The PDK used here is ASAP7 with modified .lib files: the timing, capacitance and power values were changed, while the .lef, .gds and wire RC files are unchanged. All results below are for the modified .lib, and differ from what the original PDK gives.

$ cat config.mk
export PLATFORM = asap7
export DESIGN_NAME = dbus_mmio_ctrl
export DESIGN_NICKNAME = d
export VERILOG_FILES = /design/src/rtl/dbus_mmio_ctrl.sv
export SDC_FILE = /design/constraint.sdc
export NUM_CORES = 1
export LEC_CHECK = 0
export ABC_AREA = 1
export BC_NLDM_LIB_FILES = /design/modified/asap7sc7p5t_AO_RVT_FF_nldm_211120.lib /design/modified/asap7sc7p5t_INVBUF_RVT_FF_nldm_220122.lib /design/modified/asap7sc7p5t_OA_RVT_FF_nldm_211120.lib /design/modified/asap7sc7p5t_SIMPLE_RVT_FF_nldm_211120.lib /design/modified/asap7sc7p5t_SEQ_RVT_FF_nldm_220123.lib
export BUFFER_PORTS_ARGS = -buffer_cell BUFx2_ASAP7_75t_R
export CORE_MARGIN = 2
export CORE_UTILIZATION = 36
export CORNER = BC
export CTS_CLUSTER_SIZE = 10
export DETAILED_ROUTE_END_ITERATION = 8
export SLEW_MARGIN = 30
export SYNTH_ARGS = -nofsm -noshare
export SYNTH_HDL_FRONTEND = slang
export SYNTH_SLANG_ARGS = --single-unit
export TNS_END_PERCENT = 1
$ cat constraint.sdc
# times in ps, capacitances in fF
create_clock -name m_clock -period 1090 [get_ports m_clock]
set_clock_uncertainty 20 [all_clocks]
set_input_delay 272.5 -clock m_clock [delete_from_list [all_inputs] [get_ports m_clock]]
set_output_delay 272.5 -clock m_clock [all_outputs]
set_load 10 [all_outputs]
$ cat src/rtl/dbus_mmio_ctrl.sv
// dbus_mmio_ctrl: core data bus splitter to RAM and MMIO registers, with a debug-mode RAM scanner feeding the display.
module dbus_mmio_ctrl #(
  parameter int          DW        = 32,
  parameter int          SYNC_N    = 2,
  parameter logic [31:0] MMIO_BASE = 32'hFFFF_0000,
  parameter int          NREG      = 4,
  parameter logic [31:0] SCAN_BASE = 32'h0000_0200,
  parameter int          SCAN_LEN  = 8,
  parameter int          SCAN_DIV  = 1000000
) (
  input  logic          m_clock,
  input  logic          p_reset,
  input  logic          mode,
  input  logic [31:0]   core_daddr,
  input  logic [DW-1:0] core_wdata,
  input  logic          core_read,
  input  logic          core_write,
  output logic [DW-1:0] core_rdata,
  output logic          core_stall,
  output logic [31:0]   ram_addr,
  output logic [DW-1:0] ram_wdata,
  output logic          ram_rden,
  output logic          ram_wren,
  input  logic [DW-1:0] ram_rdata,
  output logic [DW-1:0] disp_data,
  output logic [7:0]    disp_idx,
  output logic          dbg_mode
);
  localparam int IW = SCAN_LEN > 1 ? $clog2(SCAN_LEN) : 1;
  localparam int CW = SCAN_DIV > 1 ? $clog2(SCAN_DIV) : 1;
  typedef enum logic [1:0] {SRC_NONE, SRC_RAM, SRC_MMIO} src_t;
  logic [SYNC_N-1:0] sync_q;
  logic [DW-1:0]     regs [NREG];
  logic [DW-1:0]     mmio_q, disp_q, mmio_rd, reg0_next;
  logic [7:0]        idx_q;
  logic [IW-1:0]     scan_idx;
  logic [CW-1:0]     div;
  src_t              src_q;
  logic [31:0]       off;
  logic              is_mmio, run_rd, run_wr, ram_sel, dbg_rise, div_tc;
  assign dbg_mode   = sync_q[SYNC_N-1];
  assign core_stall = dbg_mode;
  assign off        = core_daddr - MMIO_BASE;
  assign is_mmio    = core_daddr >= MMIO_BASE;
  assign run_wr     = !dbg_mode && core_write;
  assign run_rd     = !dbg_mode && core_read && !core_write;
  assign ram_sel    = !dbg_mode && !is_mmio && (core_read || core_write);
  // Clear the scan one cycle early so the first debug cycle already addresses SCAN_BASE.
  assign dbg_rise   = sync_q[SYNC_N-2] && !dbg_mode;
  assign div_tc     = div == CW'(SCAN_DIV - 1);
  assign ram_rden   = dbg_mode || (ram_sel && core_read && !core_write);
  assign ram_wren   = ram_sel && core_write;
  assign ram_addr   = dbg_mode ? SCAN_BASE + 32'({scan_idx, 2'b00}) : ram_sel ? core_daddr : 32'd0;
  assign ram_wdata  = ram_sel ? core_wdata : '0;
  assign core_rdata = src_q == SRC_RAM ? ram_rdata : src_q == SRC_MMIO ? mmio_q : '0;
  assign disp_data  = disp_q;
  assign disp_idx   = idx_q;
  assign reg0_next  = (run_wr && is_mmio && off == 32'd0) ? core_wdata : regs[0];
  always_comb begin
    mmio_rd = '0;
    for (int i = 0; i < NREG; i++) if (is_mmio && off == 32'(4 * i)) mmio_rd = regs[i];
  end
  always_ff @(posedge m_clock or posedge p_reset) begin
    if (p_reset) begin
      sync_q   <= '0;
      for (int i = 0; i < NREG; i++) regs[i] <= '0;
      mmio_q   <= '0;
      src_q    <= SRC_NONE;
      scan_idx <= '0;
      div      <= '0;
      disp_q   <= '0;
      idx_q    <= '0;
    end else begin
      sync_q <= {sync_q[SYNC_N-2:0], mode};
      for (int i = 0; i < NREG; i++) if (run_wr && is_mmio && off == 32'(4 * i)) regs[i] <= core_wdata;
      src_q  <= !run_rd ? SRC_NONE : is_mmio ? SRC_MMIO : SRC_RAM;
      mmio_q <= run_rd ? mmio_rd : '0;
      disp_q <= dbg_mode ? ram_rdata : reg0_next;
      idx_q  <= dbg_mode ? 8'(scan_idx) : 8'd0;
      div    <= (!dbg_mode || div_tc) ? '0 : div + 1'b1;
      if (dbg_rise) scan_idx <= '0;
      else if (dbg_mode && div_tc) scan_idx <= scan_idx == IW'(SCAN_LEN - 1) ? '0 : scan_idx + 1'b1;
    end
  end
endmodule

$ cat asap7_excerpts/config.mk
# From asap7/config.mk (excerpt)
# The design's config.mk overrides what is set with ?=.
export DONT_USE_CELLS          = *x1p*_ASAP7* *xp*_ASAP7*
export DONT_USE_CELLS          += SDF* ICG*
export IO_PLACER_H             ?= M4
export IO_PLACER_V             ?= M5
export PLACE_DENSITY ?= 0.60
export MIN_ROUTING_LAYER       ?= M2
export MIN_CLK_ROUTING_LAYER   ?= M4
export MAX_ROUTING_LAYER       ?= M7
$ cat asap7_excerpts/tech.lef
# From asap7/lef/asap7_tech_1x_201209.lef (excerpt)
LAYER M2
  TYPE ROUTING ;
  DIRECTION HORIZONTAL ;
  WIDTH 0.018 ;
  PITCH 0.045 0.036 ;
END M2
LAYER M3
  TYPE ROUTING ;
  DIRECTION VERTICAL ;
  PITCH 0.036 ;
  WIDTH 0.018 ;
END M3
LAYER M4
  TYPE ROUTING ;
  DIRECTION HORIZONTAL ;
  PITCH 0.048 ;
  WIDTH 0.024 ;
END M4
LAYER M5
  TYPE ROUTING ;
  DIRECTION VERTICAL ;
  PITCH 0.048 ;
  WIDTH 0.024 ;
END M5
LAYER M6
  TYPE ROUTING ;
  DIRECTION HORIZONTAL ;
  PITCH 0.064 ;
  WIDTH 0.032 ;
END M6
LAYER M7
  TYPE ROUTING ;
  DIRECTION VERTICAL ;
  PITCH 0.064 ;
  WIDTH 0.032 ;
  TYPE ROUTING ;
  DIRECTION VERTICAL ;
END M7
# From asap7/lef/asap7sc7p5t_28_R_1x_220121a.lef (excerpt)
SITE asap7sc7p5t
  CLASS CORE ;
  SIZE 0.054 BY 0.270 ;
END asap7sc7p5t
$ cat asap7_excerpts/setRC.tcl
# From asap7/setRC.tcl (excerpt)
# Resistance in kohm and capacitance in fF, per um of wire. Final timing uses extracted values instead.
set_layer_rc -layer M2 -resistance 4.62311E-02 -capacitance 1.84542E-01
set_layer_rc -layer M3 -resistance 3.63251E-02 -capacitance 1.53955E-01
set_layer_rc -layer M4 -resistance 2.03083E-02 -capacitance 1.89434E-01
set_layer_rc -layer M5 -resistance 1.93005E-02 -capacitance 1.71593E-01
set_layer_rc -layer M6 -resistance 1.18619E-02 -capacitance 1.76146E-01
set_layer_rc -layer M7 -resistance 1.25311E-02 -capacitance 1.47030E-01
set_wire_rc -signal -resistance 3.23151E-02 -capacitance 1.73323E-01
set_wire_rc -clock -resistance 5.13971E-02 -capacitance 1.44549E-01
$ cat asap7_excerpts/modified/cells.lib
/* Modified .lib (not the original ASAP7 values) */
/* Excerpt of the modified library that the flow read. Cells: for some kinds of gate, the type with
   the most total area after synthesis of the first run. It also covers part of the worst setup path
   after layout of the first run. Delay tables are given for some arcs of that path, cut to the rows
   and columns near its slews and loads. Where several tables fit an arc's edges, the slowest sets
   its delay; tables that set no delay on this path are left out. The other tables are samples, cut
   to their first index points. All files have the units and conditions of the first. Other cells,
   attributes and tables are omitted. */
/* /design/modified/asap7sc7p5t_AO_RVT_FF_nldm_211120.lib (modified) */
library (asap7sc7p5t_AO_RVT_FF_nldm_211120) {
  delay_model : table_lookup;
  capacitive_load_unit (1,ff);
  leakage_power_unit : "1pW";
  time_unit : "1ps";
  voltage_unit : "1V";
  nom_voltage : 0.77;
  lu_table_template (delay_template_7x7_x1) {
    variable_1 : input_net_transition;
    variable_2 : total_output_net_capacitance;
  }
  cell (AO21x2_ASAP7_75t_R) {
    area : 0.10206;
    pin (Y) {
      direction : output;
      function : "(A1 * A2) + (B)";
      timing () {
        related_pin : "B";
        timing_sense : positive_unate;
        timing_type : combinational;
        when : "(!A1 * A2)";
        cell_fall (delay_template_7x7_x1) {
          index_1 ("20, 40");
          index_2 ("5.76, 11.52");
          values ( \
            "36.309, 45.5852", \
            "41.3725, 50.8006" \
          );
        }
      }
    }
    pin (A1) {
      direction : input;
      capacitance : 0.508101;
      rise_capacitance : 0.508101;
      fall_capacitance : 0.502584;
    }
    pin (A2) {
      direction : input;
      capacitance : 0.521158;
      rise_capacitance : 0.521095;
      fall_capacitance : 0.521158;
    }
    pin (B) {
      direction : input;
      capacitance : 0.521365;
      rise_capacitance : 0.515465;
      fall_capacitance : 0.521365;
    }
  }
  cell (AO22x1_ASAP7_75t_R) {
    area : 0.13122;
    leakage_power () {
      value : 116.442;
    }
    pin (Y) {
      direction : output;
      function : "(A1 * A2) + (B1 * B2)";
    }
    pin (A1) {
      direction : input;
      capacitance : 0.340399;
      rise_capacitance : 0.340399;
      fall_capacitance : 0.340207;
    }
    pin (A2) {
      direction : input;
      capacitance : 0.369896;
      rise_capacitance : 0.365355;
      fall_capacitance : 0.369896;
    }
    pin (B1) {
      direction : input;
      capacitance : 0.360379;
      rise_capacitance : 0.360379;
      fall_capacitance : 0.356121;
    }
    pin (B2) {
      direction : input;
      capacitance : 0.382226;
      rise_capacitance : 0.382226;
      fall_capacitance : 0.381753;
    }
  }
}
/* /design/modified/asap7sc7p5t_INVBUF_RVT_FF_nldm_220122.lib (modified) */
library (asap7sc7p5t_INVBUF_RVT_FF_nldm_211120) {
  lu_table_template (delay_template_7x7_x1) {
    variable_1 : input_net_transition;
    variable_2 : total_output_net_capacitance;
  }
  cell (BUFx16f_ASAP7_75t_R) {
    area : 0.32076;
    pin (Y) {
      direction : output;
      function : "A";
      timing () {
        related_pin : "A";
        timing_sense : positive_unate;
        timing_type : combinational;
        cell_fall (delay_template_7x7_x1) {
          index_1 ("20, 40, 80, 160");
          index_2 ("11.52, 23.04");
          values ( \
            "19.688, 22.2076", \
            "24.706, 27.3168", \
            "31.6916, 34.4683", \
            "41.4471, 44.4045" \
          );
        }
      }
    }
    pin (A) {
      direction : input;
      capacitance : 2.31178;
      rise_capacitance : 2.31145;
      fall_capacitance : 2.31178;
    }
  }
  cell (BUFx2_ASAP7_75t_R) {
    area : 0.0729;
    leakage_power () {
      value : 133.947;
    }
    pin (Y) {
      direction : output;
      function : "A";
      timing () {
        related_pin : "A";
        timing_sense : positive_unate;
        timing_type : combinational;
        cell_fall (delay_template_7x7_x1) {
          index_1 ("5, 10");
          index_2 ("1.44, 2.88");
          values ( \
            "12.9932, 15.1373", \
            "14.582, 16.7277" \
          );
        }
      }
    }
    pin (A) {
      direction : input;
      capacitance : 0.513567;
      rise_capacitance : 0.513567;
      fall_capacitance : 0.513268;
    }
  }
  cell (INVx1_ASAP7_75t_R) {
    area : 0.04374;
    leakage_power () {
      value : 28.7023;
    }
    pin (Y) {
      direction : output;
      function : "!A";
      timing () {
        related_pin : "A";
        timing_sense : negative_unate;
        timing_type : combinational;
        cell_rise (delay_template_7x7_x1) {
          index_1 ("5, 10, 20");
          index_2 ("0.72, 1.44");
          values ( \
            "6.8984, 9.52142", \
            "8.86151, 11.755", \
            "11.6397, 15.4832" \
          );
        }
      }
    }
    pin (A) {
      direction : input;
      capacitance : 0.615344;
      rise_capacitance : 0.61531;
      fall_capacitance : 0.615344;
    }
  }
}
/* /design/modified/asap7sc7p5t_OA_RVT_FF_nldm_211120.lib (modified) */
library (asap7sc7p5t_OA_RVT_FF_nldm_211120) {
  lu_table_template (delay_template_7x7_x1) {
    variable_1 : input_net_transition;
    variable_2 : total_output_net_capacitance;
  }
  power_lut_template (power_template_7x7_x1) {
    variable_1 : input_transition_time;
    variable_2 : total_output_net_capacitance;
  }
  cell (OAI21x1_ASAP7_75t_R) {
    area : 0.11664;
    leakage_power () {
      value : 96.1533;
    }
    pin (Y) {
      direction : output;
      function : "(!A1 * !A2) + (!B)";
      internal_power () {
        related_pin : "B";
        when : "(!A1 * A2)";
        rise_power (power_template_7x7_x1) {
          index_1 ("5, 10");
          index_2 ("0.72, 1.44, 2.88");
          values ( \
            "0.385565, 0.39302, 0.403389", \
            "0.376633, 0.381131, 0.390637" \
          );
        }
      }
    }
    pin (A1) {
      direction : input;
      capacitance : 1.0905;
      rise_capacitance : 1.0905;
      fall_capacitance : 1.07793;
    }
    pin (A2) {
      direction : input;
      capacitance : 0.94945;
      rise_capacitance : 0.948297;
      fall_capacitance : 0.94945;
    }
    pin (B) {
      direction : input;
      capacitance : 1.21342;
      rise_capacitance : 1.21288;
      fall_capacitance : 1.21342;
    }
  }
  cell (OAI22x1_ASAP7_75t_R) {
    area : 0.1458;
    pin (Y) {
      direction : output;
      function : "(!A1 * !A2) + (!B1 * !B2)";
      timing () {
        related_pin : "A1";
        timing_sense : negative_unate;
        timing_type : combinational;
        when : "(!A2 * B1 * !B2)";
        cell_rise (delay_template_7x7_x1) {
          index_1 ("20, 40, 80");
          index_2 ("0.72, 1.44");
          values ( \
            "7.1798, 8.83772", \
            "8.91909, 10.9095", \
            "11.5332, 14.0046" \
          );
        }
      }
    }
    pin (A1) {
      direction : input;
      capacitance : 1.05392;
      rise_capacitance : 1.03954;
      fall_capacitance : 1.05392;
    }
    pin (A2) {
      direction : input;
      capacitance : 1.17497;
      rise_capacitance : 1.17497;
      fall_capacitance : 1.17412;
    }
    pin (B1) {
      direction : input;
      capacitance : 0.971863;
      rise_capacitance : 0.970649;
      fall_capacitance : 0.971863;
    }
    pin (B2) {
      direction : input;
      capacitance : 1.09935;
      rise_capacitance : 1.09935;
      fall_capacitance : 1.08487;
    }
  }
}
/* /design/modified/asap7sc7p5t_SIMPLE_RVT_FF_nldm_211120.lib (modified) */
library (asap7sc7p5t_SIMPLE_RVT_FF_nldm_250407) {
  lu_table_template (delay_template_7x7) {
    variable_1 : input_net_transition;
    variable_2 : total_output_net_capacitance;
  }
  power_lut_template (power_template_7x7) {
    variable_1 : input_transition_time;
    variable_2 : total_output_net_capacitance;
  }
  cell (AND2x2_ASAP7_75t_R) {
    area : 0.08748;
    cell_leakage_power : 122.462;
    leakage_power () {
      value : 122.462;
    }
    pin (Y) {
      direction : output;
      function : "(A * B)";
      timing () {
        related_pin : "A";
        timing_sense : positive_unate;
        timing_type : combinational;
        cell_rise (delay_template_7x7) {
          index_1 ("5, 10");
          index_2 ("1.44, 2.88, 5.76");
          values ( \
            "10.7017, 12.5341, 15.6951", \
            "11.416, 13.2467, 16.4035" \
          );
        }
      }
    }
    pin (A) {
      direction : input;
      capacitance : 0.576838;
      rise_capacitance : 0.576838;
      fall_capacitance : 0.565321;
    }
    pin (B) {
      direction : input;
      capacitance : 0.588551;
      rise_capacitance : 0.587662;
      fall_capacitance : 0.588551;
    }
  }
  cell (NAND2x1_ASAP7_75t_R) {
    area : 0.08748;
    cell_leakage_power : 106.613;
    leakage_power () {
      value : 106.613;
    }
    pin (Y) {
      direction : output;
      function : "(!A) + (!B)";
      timing () {
        related_pin : "A";
        timing_sense : negative_unate;
        timing_type : combinational;
        cell_rise (delay_template_7x7) {
          index_1 ("5, 10");
          index_2 ("0.72, 1.44, 2.88, 5.76, 11.52");
          values ( \
            "5.9713, 7.51304, 10.51, 16.3972, 28.0905", \
            "7.23336, 8.78431, 11.8016, 17.7106, 29.418" \
          );
        }
      }
    }
    pin (A) {
      direction : input;
      capacitance : 1.31636;
      rise_capacitance : 1.31636;
      fall_capacitance : 1.27528;
    }
    pin (B) {
      direction : input;
      capacitance : 1.31827;
      rise_capacitance : 1.31631;
      fall_capacitance : 1.31827;
    }
  }
  cell (NOR2x1_ASAP7_75t_R) {
    area : 0.08748;
    cell_leakage_power : 50.4602;
    leakage_power () {
      value : 50.4602;
    }
    pin (Y) {
      direction : output;
      function : "(!A * !B)";
      timing () {
        related_pin : "A";
        timing_sense : negative_unate;
        timing_type : combinational;
        cell_fall (delay_template_7x7) {
          index_1 ("5, 10, 20, 40");
          index_2 ("0.72, 1.44, 2.88, 5.76");
          values ( \
            "5.4339, 6.82571, 9.51163, 14.7794", \
            "6.61018, 8.01575, 10.7177, 16.0076", \
            "8.39943, 10.1812, 13.1694, 18.4918", \
            "10.812, 13.1568, 17.0403, 23.3747" \
          );
        }
      }
      internal_power () {
        related_pin : "B";
        rise_power (power_template_7x7) {
          index_1 ("5, 10");
          index_2 ("0.72, 1.44");
          values ( \
            "0.472049, 0.482958", \
            "0.45992, 0.468967" \
          );
        }
      }
    }
    pin (A) {
      direction : input;
      capacitance : 0.882446;
      rise_capacitance : 0.852728;
      fall_capacitance : 0.882446;
    }
    pin (B) {
      direction : input;
      capacitance : 0.894394;
      rise_capacitance : 0.894394;
      fall_capacitance : 0.892806;
    }
  }
  cell (OR4x1_ASAP7_75t_R) {
    area : 0.10206;
    cell_leakage_power : 115.41;
    leakage_power () {
      value : 115.41;
    }
    pin (Y) {
      direction : output;
      function : "(A) + (B) + (C) + (D)";
      timing () {
        related_pin : "A";
        timing_sense : positive_unate;
        timing_type : combinational;
        cell_rise (delay_template_7x7) {
          index_1 ("5, 10, 20");
          index_2 ("0.72, 1.44");
          values ( \
            "7.65252, 9.23256", \
            "8.74593, 10.3279", \
            "10.2532, 11.8666" \
          );
        }
      }
    }
    pin (A) {
      direction : input;
      capacitance : 0.56496;
      rise_capacitance : 0.56496;
      fall_capacitance : 0.563627;
    }
    pin (B) {
      direction : input;
      capacitance : 0.527735;
      rise_capacitance : 0.517844;
      fall_capacitance : 0.527735;
    }
    pin (C) {
      direction : input;
      capacitance : 0.526607;
      rise_capacitance : 0.515713;
      fall_capacitance : 0.526607;
    }
    pin (D) {
      direction : input;
      capacitance : 0.542181;
      rise_capacitance : 0.530336;
      fall_capacitance : 0.542181;
    }
  }
  cell (TIEHIx1_ASAP7_75t_R) {
    area : 0.04374;
    cell_leakage_power : 0.994573;
    leakage_power () {
      value : 0.994573;
    }
    pin (H) {
      direction : output;
      function : "1";
    }
  }
  cell (XOR2x2_ASAP7_75t_R) {
    area : 0.16038;
    cell_leakage_power : 154.566;
    leakage_power () {
      value : 154.566;
    }
    pin (Y) {
      direction : output;
      function : "(A * !B) + (!A * B)";
      timing () {
        related_pin : "A";
        timing_sense : non_unate;
        timing_type : combinational;
        cell_rise (delay_template_7x7) {
          index_1 ("5, 10");
          index_2 ("1.44, 2.88");
          values ( \
            "26.7568, 29.7514", \
            "28.4565, 31.4558" \
          );
        }
      }
    }
    pin (A) {
      direction : input;
      capacitance : 1.21491;
      rise_capacitance : 1.12084;
      fall_capacitance : 1.21491;
    }
    pin (B) {
      direction : input;
      capacitance : 1.31972;
      rise_capacitance : 1.31972;
      fall_capacitance : 1.31174;
    }
  }
}
/* /design/modified/asap7sc7p5t_SEQ_RVT_FF_nldm_220123.lib (modified) */
library (asap7sc7p5t_SEQ_RVT_FF_nldm_220123) {
  lu_table_template (delay_template_7x7) {
    variable_1 : input_net_transition;
    variable_2 : total_output_net_capacitance;
  }
  power_lut_template (passive_power_template_7x1) {
    variable_1 : input_transition_time;
  }
  cell (DFFASRHQNx1_ASAP7_75t_R) {
    area : 0.37908;
    leakage_power () {
      value : 162.07;
    }
    pin (QN) {
      direction : output;
      function : "IQN";
      timing () {
        related_pin : "CLK";
        timing_sense : non_unate;
        timing_type : rising_edge;
        cell_rise (delay_template_7x7) {
          index_1 ("5, 10, 20");
          index_2 ("0.72, 1.44");
          values ( \
            "49.8743, 54.6423", \
            "51.9197, 56.7013", \
            "55.5752, 60.3574" \
          );
        }
      }
    }
    pin (CLK) {
      direction : input;
      capacitance : 0.553467;
      rise_capacitance : 0.553467;
      fall_capacitance : 0.553254;
      internal_power () {
        when : "(!D * !RESETN * !SETN * !QN)";
        rise_power (passive_power_template_7x1) {
          index_1 ("5, 10, 20");
          values ( \
            "0.418125, 0.412075, 0.406215" \
          );
        }
      }
    }
    pin (D) {
      direction : input;
      capacitance : 0.685772;
      rise_capacitance : 0.685772;
      fall_capacitance : 0.682562;
    }
    pin (RESETN) {
      direction : input;
      capacitance : 0.8832;
      rise_capacitance : 0.8832;
      fall_capacitance : 0.880333;
    }
    pin (SETN) {
      direction : input;
      capacitance : 1.28091;
      rise_capacitance : 1.27832;
      fall_capacitance : 1.28091;
    }
    ff (IQN,IQNN) {
      clear : "!SETN";
      clocked_on : "CLK";
      next_state : "!D";
      preset : "!RESETN";
    }
  }
}
(results with the modified .lib)
# == Word level (Yosys, flattened, before mapping) ==
# Index checks and enable logic that the tools add are counted.
# word_totals
register_bits,222
in_bits,101
out_inout_bits,140
wordCells,69
# op_classes
n_addsub,4
reduce_logical,27
mux,19
magnitude_cmp,1
n_eq_ne,7
# op_table
cell,count
$mux 32,12
$eq 32x4->1 const B,2
$eq 32x3->1 const B,1
$ge 32x32->1 const B,1
$logic_not 32->1,1
$sub 32x32->32 const B,1
$add 20x1->20 const B,1
$eq 20x20->1 const B,1
$mux 20,1
$logic_and 1x1->1,19
$mux 3,4
$add 10x5->11 const A,1
$mux 2,2
$add 3x1->3 const B,1
$eq 3x3->1 const B,1
$logic_not 1->1,3
$logic_or 1x1->1,3
$eq 2x1->1 const B,1
$eq 2x2->1 const B,1
$reduce_bool 2->1,1

# == Logic depth before layout (Yosys ltp) ==
# Gate-level depths: netlist of the first run.
# logic_depth
word_depth,8
mapped_depth,10
depth_no_buf,9

# == Worst setup path before layout of the first run ==
# Ideal clock, no wire load.
# synth_path
path_kind,input -> output
startpoint,in core_daddr[23]
endpoint,out ram_wdata[25]
path_stages,8
setup_slack_ps,392.6
path_buffers,2
arrival_ps,404.9
cell_sequence,NAND2x1 > NOR2x1 > NAND2x1 > NOR2x1 > AO21x1 > BUFx3 > BUFx3 > NOR2x1
# synth_between
elab_chain_len,5
# synth_lines
item,line_no,rtl
from (decl),14,"input logic [31:0] core_daddr,"
$ge 32x32->1,44,assign is_mmio = core_daddr >= MMIO_BASE;
$logic_not 1->1,47,assign ram_sel = !dbg_mode && !is_mmio && (core_read || core_write);
$logic_and 1x1->1 (2 in series),47,
$mux 32,54,assign ram_wdata = ram_sel ? core_wdata : '0;
to (decl),21,"output logic [DW-1:0] ram_wdata,"
# No other way between the ends.

# == Worst setup path in the final report of the first run ==
# layout_path
startpoint,in core_daddr[23]
endpoint,out ram_addr[2]
# layout_between
elab_chain_len,6
# layout_lines
item,line_no,rtl
$ge 32x32->1,44,
$logic_not 1->1,47,
$logic_and 1x1->1 (2 in series),47,
$mux 32 (2 in series),53,"assign ram_addr = dbg_mode ? SCAN_BASE + 32'({scan_idx, 2'b00}) : ram_sel ? core_daddr : 32'd0;"
to (decl),20,"output logic [31:0] ram_addr,"
# No other way between the ends.

# == The excerpt's cells in the synthesized netlist of the first run ==
# synth_cells_by_type
cell_type,count,area_um2
DFFASRHQNx1,222,84.156
OAI21x1,224,26.127
NOR2x1,191,16.709
NAND2x1,182,15.921
INVx1,283,12.378
AND2x2,77,6.736
AO22x1,32,4.199
BUFx2,45,3.280
OR4x1,9,0.919
OAI22x1,3,0.437
XOR2x2,2,0.321
TIEHIx1,1,0.044
types not in the excerpt (20),169,17.569
all cells,1440,188.796

# == Cell delays on the worst setup path of the routed design of the first run ==
# Loads are pin plus wire capacitance. Wire resistance can move a delay away from a plain table lookup.
# layout_path_start
path_kind,input -> output
port_arrival_ps,272.5
# layout_path_arcs
cell_type,arc,edges,input_wire_delay_ps,input_transition_ps,fanout,load_fF,cell_delay_ps
BUFx2,A -> Y,fall -> fall,0.1,0.2,2,2.22,12.6
NAND2x1,A -> Y,fall -> rise,0.1,8.7,1,0.96,7.4
NOR2x1,A -> Y,rise -> fall,0.1,8.6,1,1.34,7.5
NAND2x1,A -> Y,fall -> rise,0.1,8.8,3,4.80,15.1
NOR2x1,A -> Y,rise -> fall,0.7,26.8,5,4.39,17.2
AO21x2,B -> Y,fall -> fall,0.6,23.5,6,11.13,42.9
BUFx16f,A -> Y,fall -> fall,0.7,45.5,20,21.56,25.7
BUFx3,A -> Y,fall -> fall,7.7,28.6,23,23.75,33.4
OAI22x1,A1 -> Y,fall -> rise,6.3,49.4,1,0.79,9.7
BUFx2,A -> Y,rise -> rise,0.1,22.8,1,10.29,28.6
# layout_path_end
arrival_ps,490.2
required_ps,797.5
setup_slack_ps,307.3

(results with the modified .lib)
==> results of run 1 <==
## logic make-up after synthesis
logic type,synth area share (%)
other,0.0463
buffers and inverters,11.6
xor gates and xnor gates,0.255
DFF,44.6
AOI/OAI and AO/OA,17.1
and+or+nand+nor,26.4
## sequential cells by signal, summed over array words and instances, names as in the netlist
register / count
src_q: 2
disp_data: 32
mmio_q: 32
sync_q: 2
scan_idx: 3
regs: 128
disp_idx: 3
div: 20
## report_power, final
part | total [mW] | switching (mW) | internal, mW
clock | 0.323 | 0.130 | 0.193
sequential | 0.225 | 0.00158 | 0.224
combinational | 0.0987 | 0.0763 | 0.0222
total | 0.647 | 0.208 | 0.439
## worst register-to-register path, stage by stage, from the launching register on
cell	delay, ps
DFFASRHQNx1	118
INVx3	116
BUFx3	56
NAND2x1	53
OAI21x1	8
## worst max path at each step
stage,start,to,slack [ps],cells past startpoint
final,core_daddr[23],ram_addr[2],307,10
after CTS,core_daddr[23],ram_addr[2],262,9
after detailed placement,core_daddr[23],ram_addr[2],263,9
after floorplan,p_reset,disp_data[0]$_DFF_PP0_,193,1
after global routing,core_daddr[23],ram_addr[4],304,10
after global placement,core_daddr[23],ram_addr[2],262,9
## metrics by stage
step	cells	hold WS, ps
floorplan	1665	25.5
global placement	1991	26.7
detailed placement	1995	27.1
CTS	2023	27.3
global route	2029	29.0
finish	2029	26.7
## synthesized netlist by cell type (all sizes together)
| library cell | count |
|---|---|
| NOR3 | 9 |
| NAND3 | 9 |
| BUF | 83 |
| DFFASRHQN | 222 |
| AND5 | 1 |
| NOR2 | 201 |
| XNOR2 | 1 |
| TIELO | 1 |
| OA21 | 8 |
| AO21 | 9 |
| INV | 316 |
| OR4 | 9 |
| AND2 | 79 |
| XOR2 | 2 |
| NAND2 | 184 |
| AND3 | 44 |
| TIEHI | 1 |
| AO22 | 32 |
| OAI21 | 224 |
| OAI22 | 3 |
| OR2 | 2 |
## layer usage
metal  vias up  track usage (%)
M5           0             1.90
M6           0                0
M4         187             2.27
M2        7059             17.0
M7           -                0
M1        4922                -
M3         646             14.1
## cell usage in the layout, fill, tap and decap left out, types with 10 or more instances in the layout
cell,netlist,routed
NOR2x2,10,10
BUFx16f,0,32
INVx1,283,281
AO22x1,32,32
AND2x2,77,77
DFFASRHQNx1,222,222
BUFx2,45,235
NOR2x1,191,191
INVx2,32,32
NAND2x1,182,181
AND3x1,44,44
OAI21x1,224,224
TIEHIx1,1,222
## layout make-up
class | count | area share [%]
sequential | 222 | 37.3
clock buffer | 27 | 3.65
clock inverter | 1 | 0.155
multi-input combinational | 817 | 36.7
tap | 168 | 2.17
tie | 227 | 4.40
inverter | 316 | 6.38
timing repair buffer | 251 | 9.22
==> out/metrics.cfg, run 1 <==
[routing]
first_iter_violations = 183
route.m4.wl_um = 368
top_layer = M5
wl_m3_um = 2050
wl_um = 4400
viasPerCell = 6.32
routedWlPerCell_um = 2.17
firstDrtPassIters = 4
drc = 0
wl_m2_um = 1790
ant_nets = 0
dr_total_vias = 12800

[setup_path]
end_kind = output port
r2r-end = disp_data[20]$_DFF_PP0_
cp-start-kind = primary input
critPathArrivalTime_ps = 490
worstSetupPathType = primary input to output port
crit_chain = BUFx2 > NAND2x1 > NOR2x1 > NAND2x1 > NOR2x1 > AO21x2 > BUFx16f > BUFx3 > OAI22x1 > BUFx2
critPathTopFamily = buffers and inverters
path_max_fanout = 23
reg2reg_depth = 4
crit_buf_inv = 4
r2r_start = sync_q[1]$_DFF_PP0_
cp.required_ps = 798
critical_path.max_stage_delay_ps = 43
cpMaxStageDelayCell = AO21x2
r2r_slack_ps = 696

[timing]
period_share_pct = 71.8
tightest_slew_ps = 224
fin_crit_ps = 783
setup_violations = 0
hold_violations = 0
fin_setup_tns_ps = 0
slew_headroom_pct = 29.9
postLayoutSetupSlackWorst_ps = 307
slew_viol_final = 0
fmax_ghz = 1.28
rsz0062_at_grt = false

[clocking]
cts_tree = built
clock-sinks = 222
cts_setup_buffers = 0
htreeDepth = 1
ctsLongestPathBuffers = 3
cts_resized = 0
cts-buffers-inserted = 26
clk_latency_ps = 68
cts_hold_buf = 0
cts_root_buf = BUFx8
clk_pin_slew_worst_paths_ps = 9

[placed_design]
postPlaceCellArea_sq_um = 215
pre_cts_ws_ps = 263
gp_congestion = 0.545
io_buffers = 235
dp_hpwl_um = 3000

[yosys]
ys_seq_area_share_pct = 44.6
synth_area_leaders = DFFASRHQNx1 45%, OAI21x1 14%, NOR2x1 8.9%, NAND2x1 8.4%, INVx1 6.6%
synth_top_area_share_pct = 44.6
yosysUniqueCellTypes = 32
ys_ff_latch = 222
synth_cells = 1440
yosysWarnings = 1
synth.avg_cell_area_sq_um = 0.131
syn-cell-area_sq_um = 189
synth.largest_area_cell = DFFASRHQNx1

[grt]
track_usage_pct = 7.23
grt-ovfl-total = 0
grt_pass1_wl_um = 6750
grt_pass1_vias = 12000
grt_max_degree = 118

[floorplanning]
rows = 84
coreArea_sq_um = 518
die_h_um = 26.9
die_area_sq_um = 724
start_util_pct = 36.4
ios = 241
die_x_um = 26.9

[finish]
antenna_cells = 0
seq_area_sq_um = 84.2
finalNetCount = 1962
stdcell_area_sq_um = 226
drive_above_1_share_pct = 22.8
utilization_pct = 43.5
multi_input_area_sq_um = 82.8
fillers = 2689
syn_to_final_growth_pct = 19.5

[power_and_ir_drop]
p_leak_nw = 135
ir_drop_uv = 1170
power_uw = 647
power_density_nw_per_um2 = 2870

[min_path]
hold_depth = 1
hold_end = sync_q[1]$_DFF_PP0_
hold_path_class = flop to flop
hold_path.startpoint = sync_q[0]$_DFF_PP0_

[flow_run]
cap_viol_max_count = 0

[run_status]
status = finished clean

(Power assumes the default switching activity.)
==> inputs of run 2 (changes only) <==
Settings changed: ABC_AREA 1 to 0.
Clock period 1090 ps to 755 ps, I/O delays scaled along.
(results with the modified .lib)
==> out/metrics.cfg, run 2 <==
[clocking]
cts_root_buf = BUFx8
cts_resized = 0
cts_tree = built
cts-buffers-inserted = 26
ctsLongestPathBuffers = 3
cts_hold_buf = 0
clk_pin_slew_worst_paths_ps = 8
cts_setup_buffers = 0
clk_latency_ps = 68
clock-sinks = 222
htreeDepth = 1

[min_path]
hold_end = sync_q[1]$_DFF_PP0_
hold_path_class = flop to flop
hold_path.startpoint = sync_q[0]$_DFF_PP0_
hold_depth = 1

[finish]
seq_area_sq_um = 84.2
final_cell_mix = 235 x BUFx2, 222 x DFFASRHQNx1, 222 x TIEHIx1, 160 x OA21x2, 149 x NAND2x1
finalNetCount = 1627
drive_above_1_share_pct = 37.2
largest_reg_flops = 128
final_cells = 1684
syn_to_final_growth_pct = 21.2
final_common_cell = BUFx2
multi_input_area_sq_um = 71.6
antenna_cells = 0
utilization_pct = 44.1
regMostFlops = regs
stdcell_area_sq_um = 202
fillers = 2304

[timing]
slew_headroom_pct = 31.5
setup_violations = 0
period_share_pct = 77.0
fmax_ghz = 1.72
tightest_slew_ps = 219
slew_viol_final = 0
rsz0062_at_grt = false
hold_slack_ps = 32.1
hold_violations = 0
fin_crit_ps = 581
postLayoutSetupSlackWorst_ps = 174
fin_setup_tns_ps = 0

[yosys]
yosysUniqueCellTypes = 34
synth-async-reset-ratio_pct = 100
synth_cells = 1114
syn-cell-area_sq_um = 167
ys_ff_latch = 222
yosysWarnings = 1
synth_top_area_share_pct = 50.5
synth_most_common_cell = DFFASRHQNx1
synth_area_leaders = DFFASRHQNx1 51%, OA21x2 9.8%, NAND2x1 7.8%, AND2x2 5.2%, NOR2x1 3.8%
synth_top_flop_cell = DFFASRHQNx1
synthTopCellsByCount = 222 x DFFASRHQNx1, 160 x OA21x2, 149 x NAND2x1, 99 x AND2x2, 76 x INVx1
synth.avg_cell_area_sq_um = 0.150
synth.largest_area_cell = DFFASRHQNx1
ys_seq_area_share_pct = 50.5

[placed_design]
dpl.cell_count = 1651
io_buffers = 235
dp_hpwl_um = 2820
gp_congestion = 0.561
pre_cts_ws_ps = 173
postPlaceCellArea_sq_um = 192

[setup_path]
r2r-end = disp_data[19]$_DFF_PP0_
crit_path_frequent_cell = BUFx2
critical_path.max_stage_delay_ps = 54
cp-start-kind = primary input
cp.required_ps = 546
cpMaxStageDelayCell = OA211x2
path_max_fanout = 64
r2r_start = sync_q[1]$_DFF_PP0_
end_kind = output port
critPathArrivalTime_ps = 373
crit_buf_inv = 2
reg2reg_depth = 4
r2r_slack_ps = 361
crit_chain = BUFx2 > AND4x1 > AND2x2 > NAND2x1 > OA211x2 > AO21x1 > BUFx2
critPathTopFamily = compound AO/OA/AOI/OAI gates
worstSetupPathType = primary input to output port

[power_and_ir_drop]
p_leak_nw = 142
power_mw = 1.05
power_density_nw_per_um2 = 5200
pwr-share-clk_pct = 44.0
power.switching_uw = 295
seq_power_share_pct = 41.7
p_int_uw = 754
ir_drop_uv = 2390
combinationalPowerShare_pct = 14.2
p_sw_share_pct = 28.1

[floorplanning]
start_util_pct = 36.4
die_x_um = 25.5
die_area_sq_um = 651
rows = 79
coreArea_sq_um = 457
die_h_um = 25.5
ios = 241

[grt]
grt-ovfl-total = 0
grt_pass1_vias = 11100
grt_max_degree = 96
grt_pass1_wl_um = 6560
track_usage_pct = 7.92

[routing]
ant_nets = 0
firstDrtPassIters = 4
viasPerCell = 7.16
first_iter_violations = 237
routedWlPerCell_um = 2.62
dr_total_vias = 12100
wl_um = 4410
drc = 0

[flow_run]
cap_viol_max_count = 0

[run_status]
status = finished clean

[run 2: cell types whose count changed after synthesis, moves of 33 or more]
cell,before,now
AO21x1,9,69
INVx1,283,76
NAND2x1,182,149
NOR2x1,191,72
OA21x2,8,160
OAI21x1,224,4
[run 2: worst register-to-register path: cells and delay by family (launching register included)]
family / cells / stage delay (ps)
compound gates: 2 / 101
flops: 1 / 100
simple gates: 1 / 79
buf+inv: 1 / 83
[run 2: how the worst max path moves through the flow]
stage	start	to	slack [ps]	depth (start not counted)
6_report	core_daddr[25]	ram_addr[3]	174	7
5_1_grt	core_daddr[25]	ram_addr[3]	165	7
4_1_cts	core_daddr[25]	ram_addr[3]	173	7
3_5_place_dp	core_daddr[25]	ram_addr[3]	173	7
3_3_place_gp	core_daddr[25]	ram_addr[3]	176	7
2_1_floorplan	core_daddr[17]	ram_addr[2]	232	6
[run 2: final cells by class]
class	instances	area share, %
clock buffers	27	4.07
clock inverters	1	0.173
inverters	77	1.72
multi-input cells	724	35.5
flip-flops and latches	222	41.7
well taps	158	2.28
tie cells	227	4.92
repair buffers	248	9.66
[run 2: power groups by stage]
stage | clock network, mW | registers [mW] | logic, mW
final | 0.462 | 0.438 | 0.149
after global routing | 0.482 | 0.438 | 0.156
after CTS | 0.468 | 0.438 | 0.149
after detailed placement | 0 | 0.446 | 0.149
after global placement | 0 | 0.446 | 0.149
after floorplan | 0 | 0.452 | 0.109
[run 2: logic make-up (layout without fill, tap and decap cells)]
group           Yosys count  in the layout  synth area share, %
compound gates          332            332                 21.5
xor+xnor                  8              8                0.770
buf+inv                 166            353                 6.48
flops                   222            222                 50.5
other cells               2            227               0.0525
simple gates            384            384                 20.7
[run 2: metal layers]
metal / share of wire (%) / wire length (um) / vias to the layer above / global-route usage [%]
M7: 0 / 0 / - / 0
M6: 0 / 0 / 0 / 0
M5: 4.5 / 200 / 2 / 2.08
M4: 11 / 491 / 174 / 3.07
M3: 47 / 2090 / 745 / 15.8
M2: 37 / 1630 / 6819 / 17.8
M1: - / - / 4321 / -
==> inputs of run 3 (changes only) <==
Clock period 755 ps to 520 ps, I/O delays scaled along.
(results with the modified .lib)
==> out/metrics.cfg, run 3 (same netlist as run 2, synthesis figures left out) <==
[run_status]
status = finished clean

[floorplanning]
start_util_pct = 36.4
ios = 241
coreArea_sq_um = 457
die_h_um = 25.5
die_area_sq_um = 651
rows = 79
die_x_um = 25.5

[grt]
grt-ovfl-total = 0
grt_pass1_wl_um = 6570
grt_pass1_vias = 11000
track_usage_pct = 7.94
grt_max_degree = 75

[routing]
drc = 0
dr_total_vias = 12200
firstDrtPassIters = 5
wl_m3_um = 2150
wl_um = 4450
route.m4.wl_um = 462
wl_m2_um = 1680
viasPerCell = 7.24
ant_nets = 0
routedWlPerCell_um = 2.63
first_iter_violations = 298

[clocking]
clk_latency_ps = 66
cts_root_buf = BUFx8
clk_pin_slew_worst_paths_ps = 9
cts_tree = built
ctsLongestPathBuffers = 3
cts_resized = 0
htreeDepth = 1
cts-buffers-inserted = 26
cts_hold_buf = 0
clock-sinks = 222
cts_setup_buffers = 0

[timing]
hold_violations = 0
period_share_pct = 88.1
slew_headroom_pct = 32.5
fin_setup_tns_ps = 0
hold_slack_ps = 32.6
rsz0062_at_grt = false
slew_viol_final = 0
fmax_ghz = 2.18
setup_violations = 0
fin_crit_ps = 458
tightest_slew_ps = 216

[placed_design]
io_buffers = 235
gp_congestion = 0.571
dp_hpwl_um = 2940
postPlaceCellArea_sq_um = 193

[setup_path]
cp.required_ps = 370
worstSetupPathType = primary input to output port
end_kind = output port
crit_path_start = core_daddr[25]
cp-start-kind = primary input
path_max_fanout = 41
critPathArrivalTime_ps = 308
r2r-end = disp_data[27]$_DFF_PP0_
r2r_start = sync_q[1]$_DFF_PP0_
r2r_slack_ps = 159
reg2reg_depth = 6
crit_end = ram_addr[29]

[min_path]
hold_path_class = flop to flop
hold_path.startpoint = sync_q[0]$_DFF_PP0_
hold_depth = 2

[finish]
syn_to_final_growth_pct = 21.1
regMostFlops = regs
final_cell_mix = 235 x BUFx2, 222 x DFFASRHQNx1, 222 x TIEHIx1, 160 x OA21x2, 149 x NAND2x1
final_common_cell = BUFx2
stdcell_area_sq_um = 202
antenna_cells = 0
finalNetCount = 1633
largest_reg_flops = 128
drive_above_1_share_pct = 37.5

[power_and_ir_drop]
p_int_mw = 1.09
combinationalPowerShare_pct = 14.2
seq_power_share_pct = 41.7
p_sw_share_pct = 28.2
power.switching_uw = 430
power_density_nw_per_um2 = 7560
ir_drop_uv = 3090
p_leak_nw = 139
pwr-share-clk_pct = 44.1
power_mw = 1.52

[flow_run]
cap_viol_max_count = 0

[run 3: changes by cell type in the layout (fill, tap and decap cells not counted)]
cell	before	now
BUFx3	7	13
BUFx16f	29	25
BUFx6f	1	5
[run 3: worst max-delay path: stages]
cell,delay [ps]
BUFx2,11
AND4x1,20
AND2x2,15
NAND2x1,7
OA211x2,42
BUFx3,38
AND2x2,16
BUFx2,23
[run 3: layout make-up]
cell class,instances,area [sq um]
clock buffer,27,8.22
clock inverter,1,0.350
multi-input combinational,724,71.6
timing repair buffer,254,19.3
tap,158,4.61
tie,227,9.93
sequential,222,84.2
inverter,77,3.47
fill,2279,256
[run 3: how the worst min path moves through the flow]
stage	end	slack, ps
6_report	scan_idx[1]$_DFFE_PP0P_	33
3_5_place_dp	regs[57]$_DFFE_PP0P_	34
5_1_grt	scan_idx[1]$_DFFE_PP0P_	35
3_3_place_gp	div[18]$_DFF_PP0_	33
4_1_cts	scan_idx[1]$_DFFE_PP0P_	33
2_1_floorplan	div[18]$_DFF_PP0_	31
[run 3: stage by stage]
stage / cells / util, % / setup slack (ps)
2_1_floorplan: 1339 / - / 73.5
3_3_place_gp: 1661 / 42.2 / 62.8
3_5_place_dp: 1661 / 42.2 / 59.7
4_1_cts: 1689 / 44.0 / 59.2
5_1_grt: 1690 / 44.1 / 54.6
6_report: 1690 / 44.1 / 61.9
[run 3: layer usage]
layer,up-vias,track usage [%],part of all wire (%)
M7,-,0,0
M6,0,0,0
M5,0,1.74,3.6
M4,172,2.93,10
M3,775,16.0,48
M2,6963,18.2,38
M1,4333,-,-
[run 3: power groups by stage]
| stage | Clock (mW) | Sequential [mW] | Combinational (mW) |
|---|---|---|---|
| after floorplan | 0 | 0.657 | 0.158 |
| after global placement | 0 | 0.646 | 0.216 |
| after detailed placement | 0 | 0.646 | 0.217 |
| after CTS | 0.681 | 0.635 | 0.217 |
| after global routing | 0.703 | 0.634 | 0.227 |
| final | 0.672 | 0.635 | 0.217 |
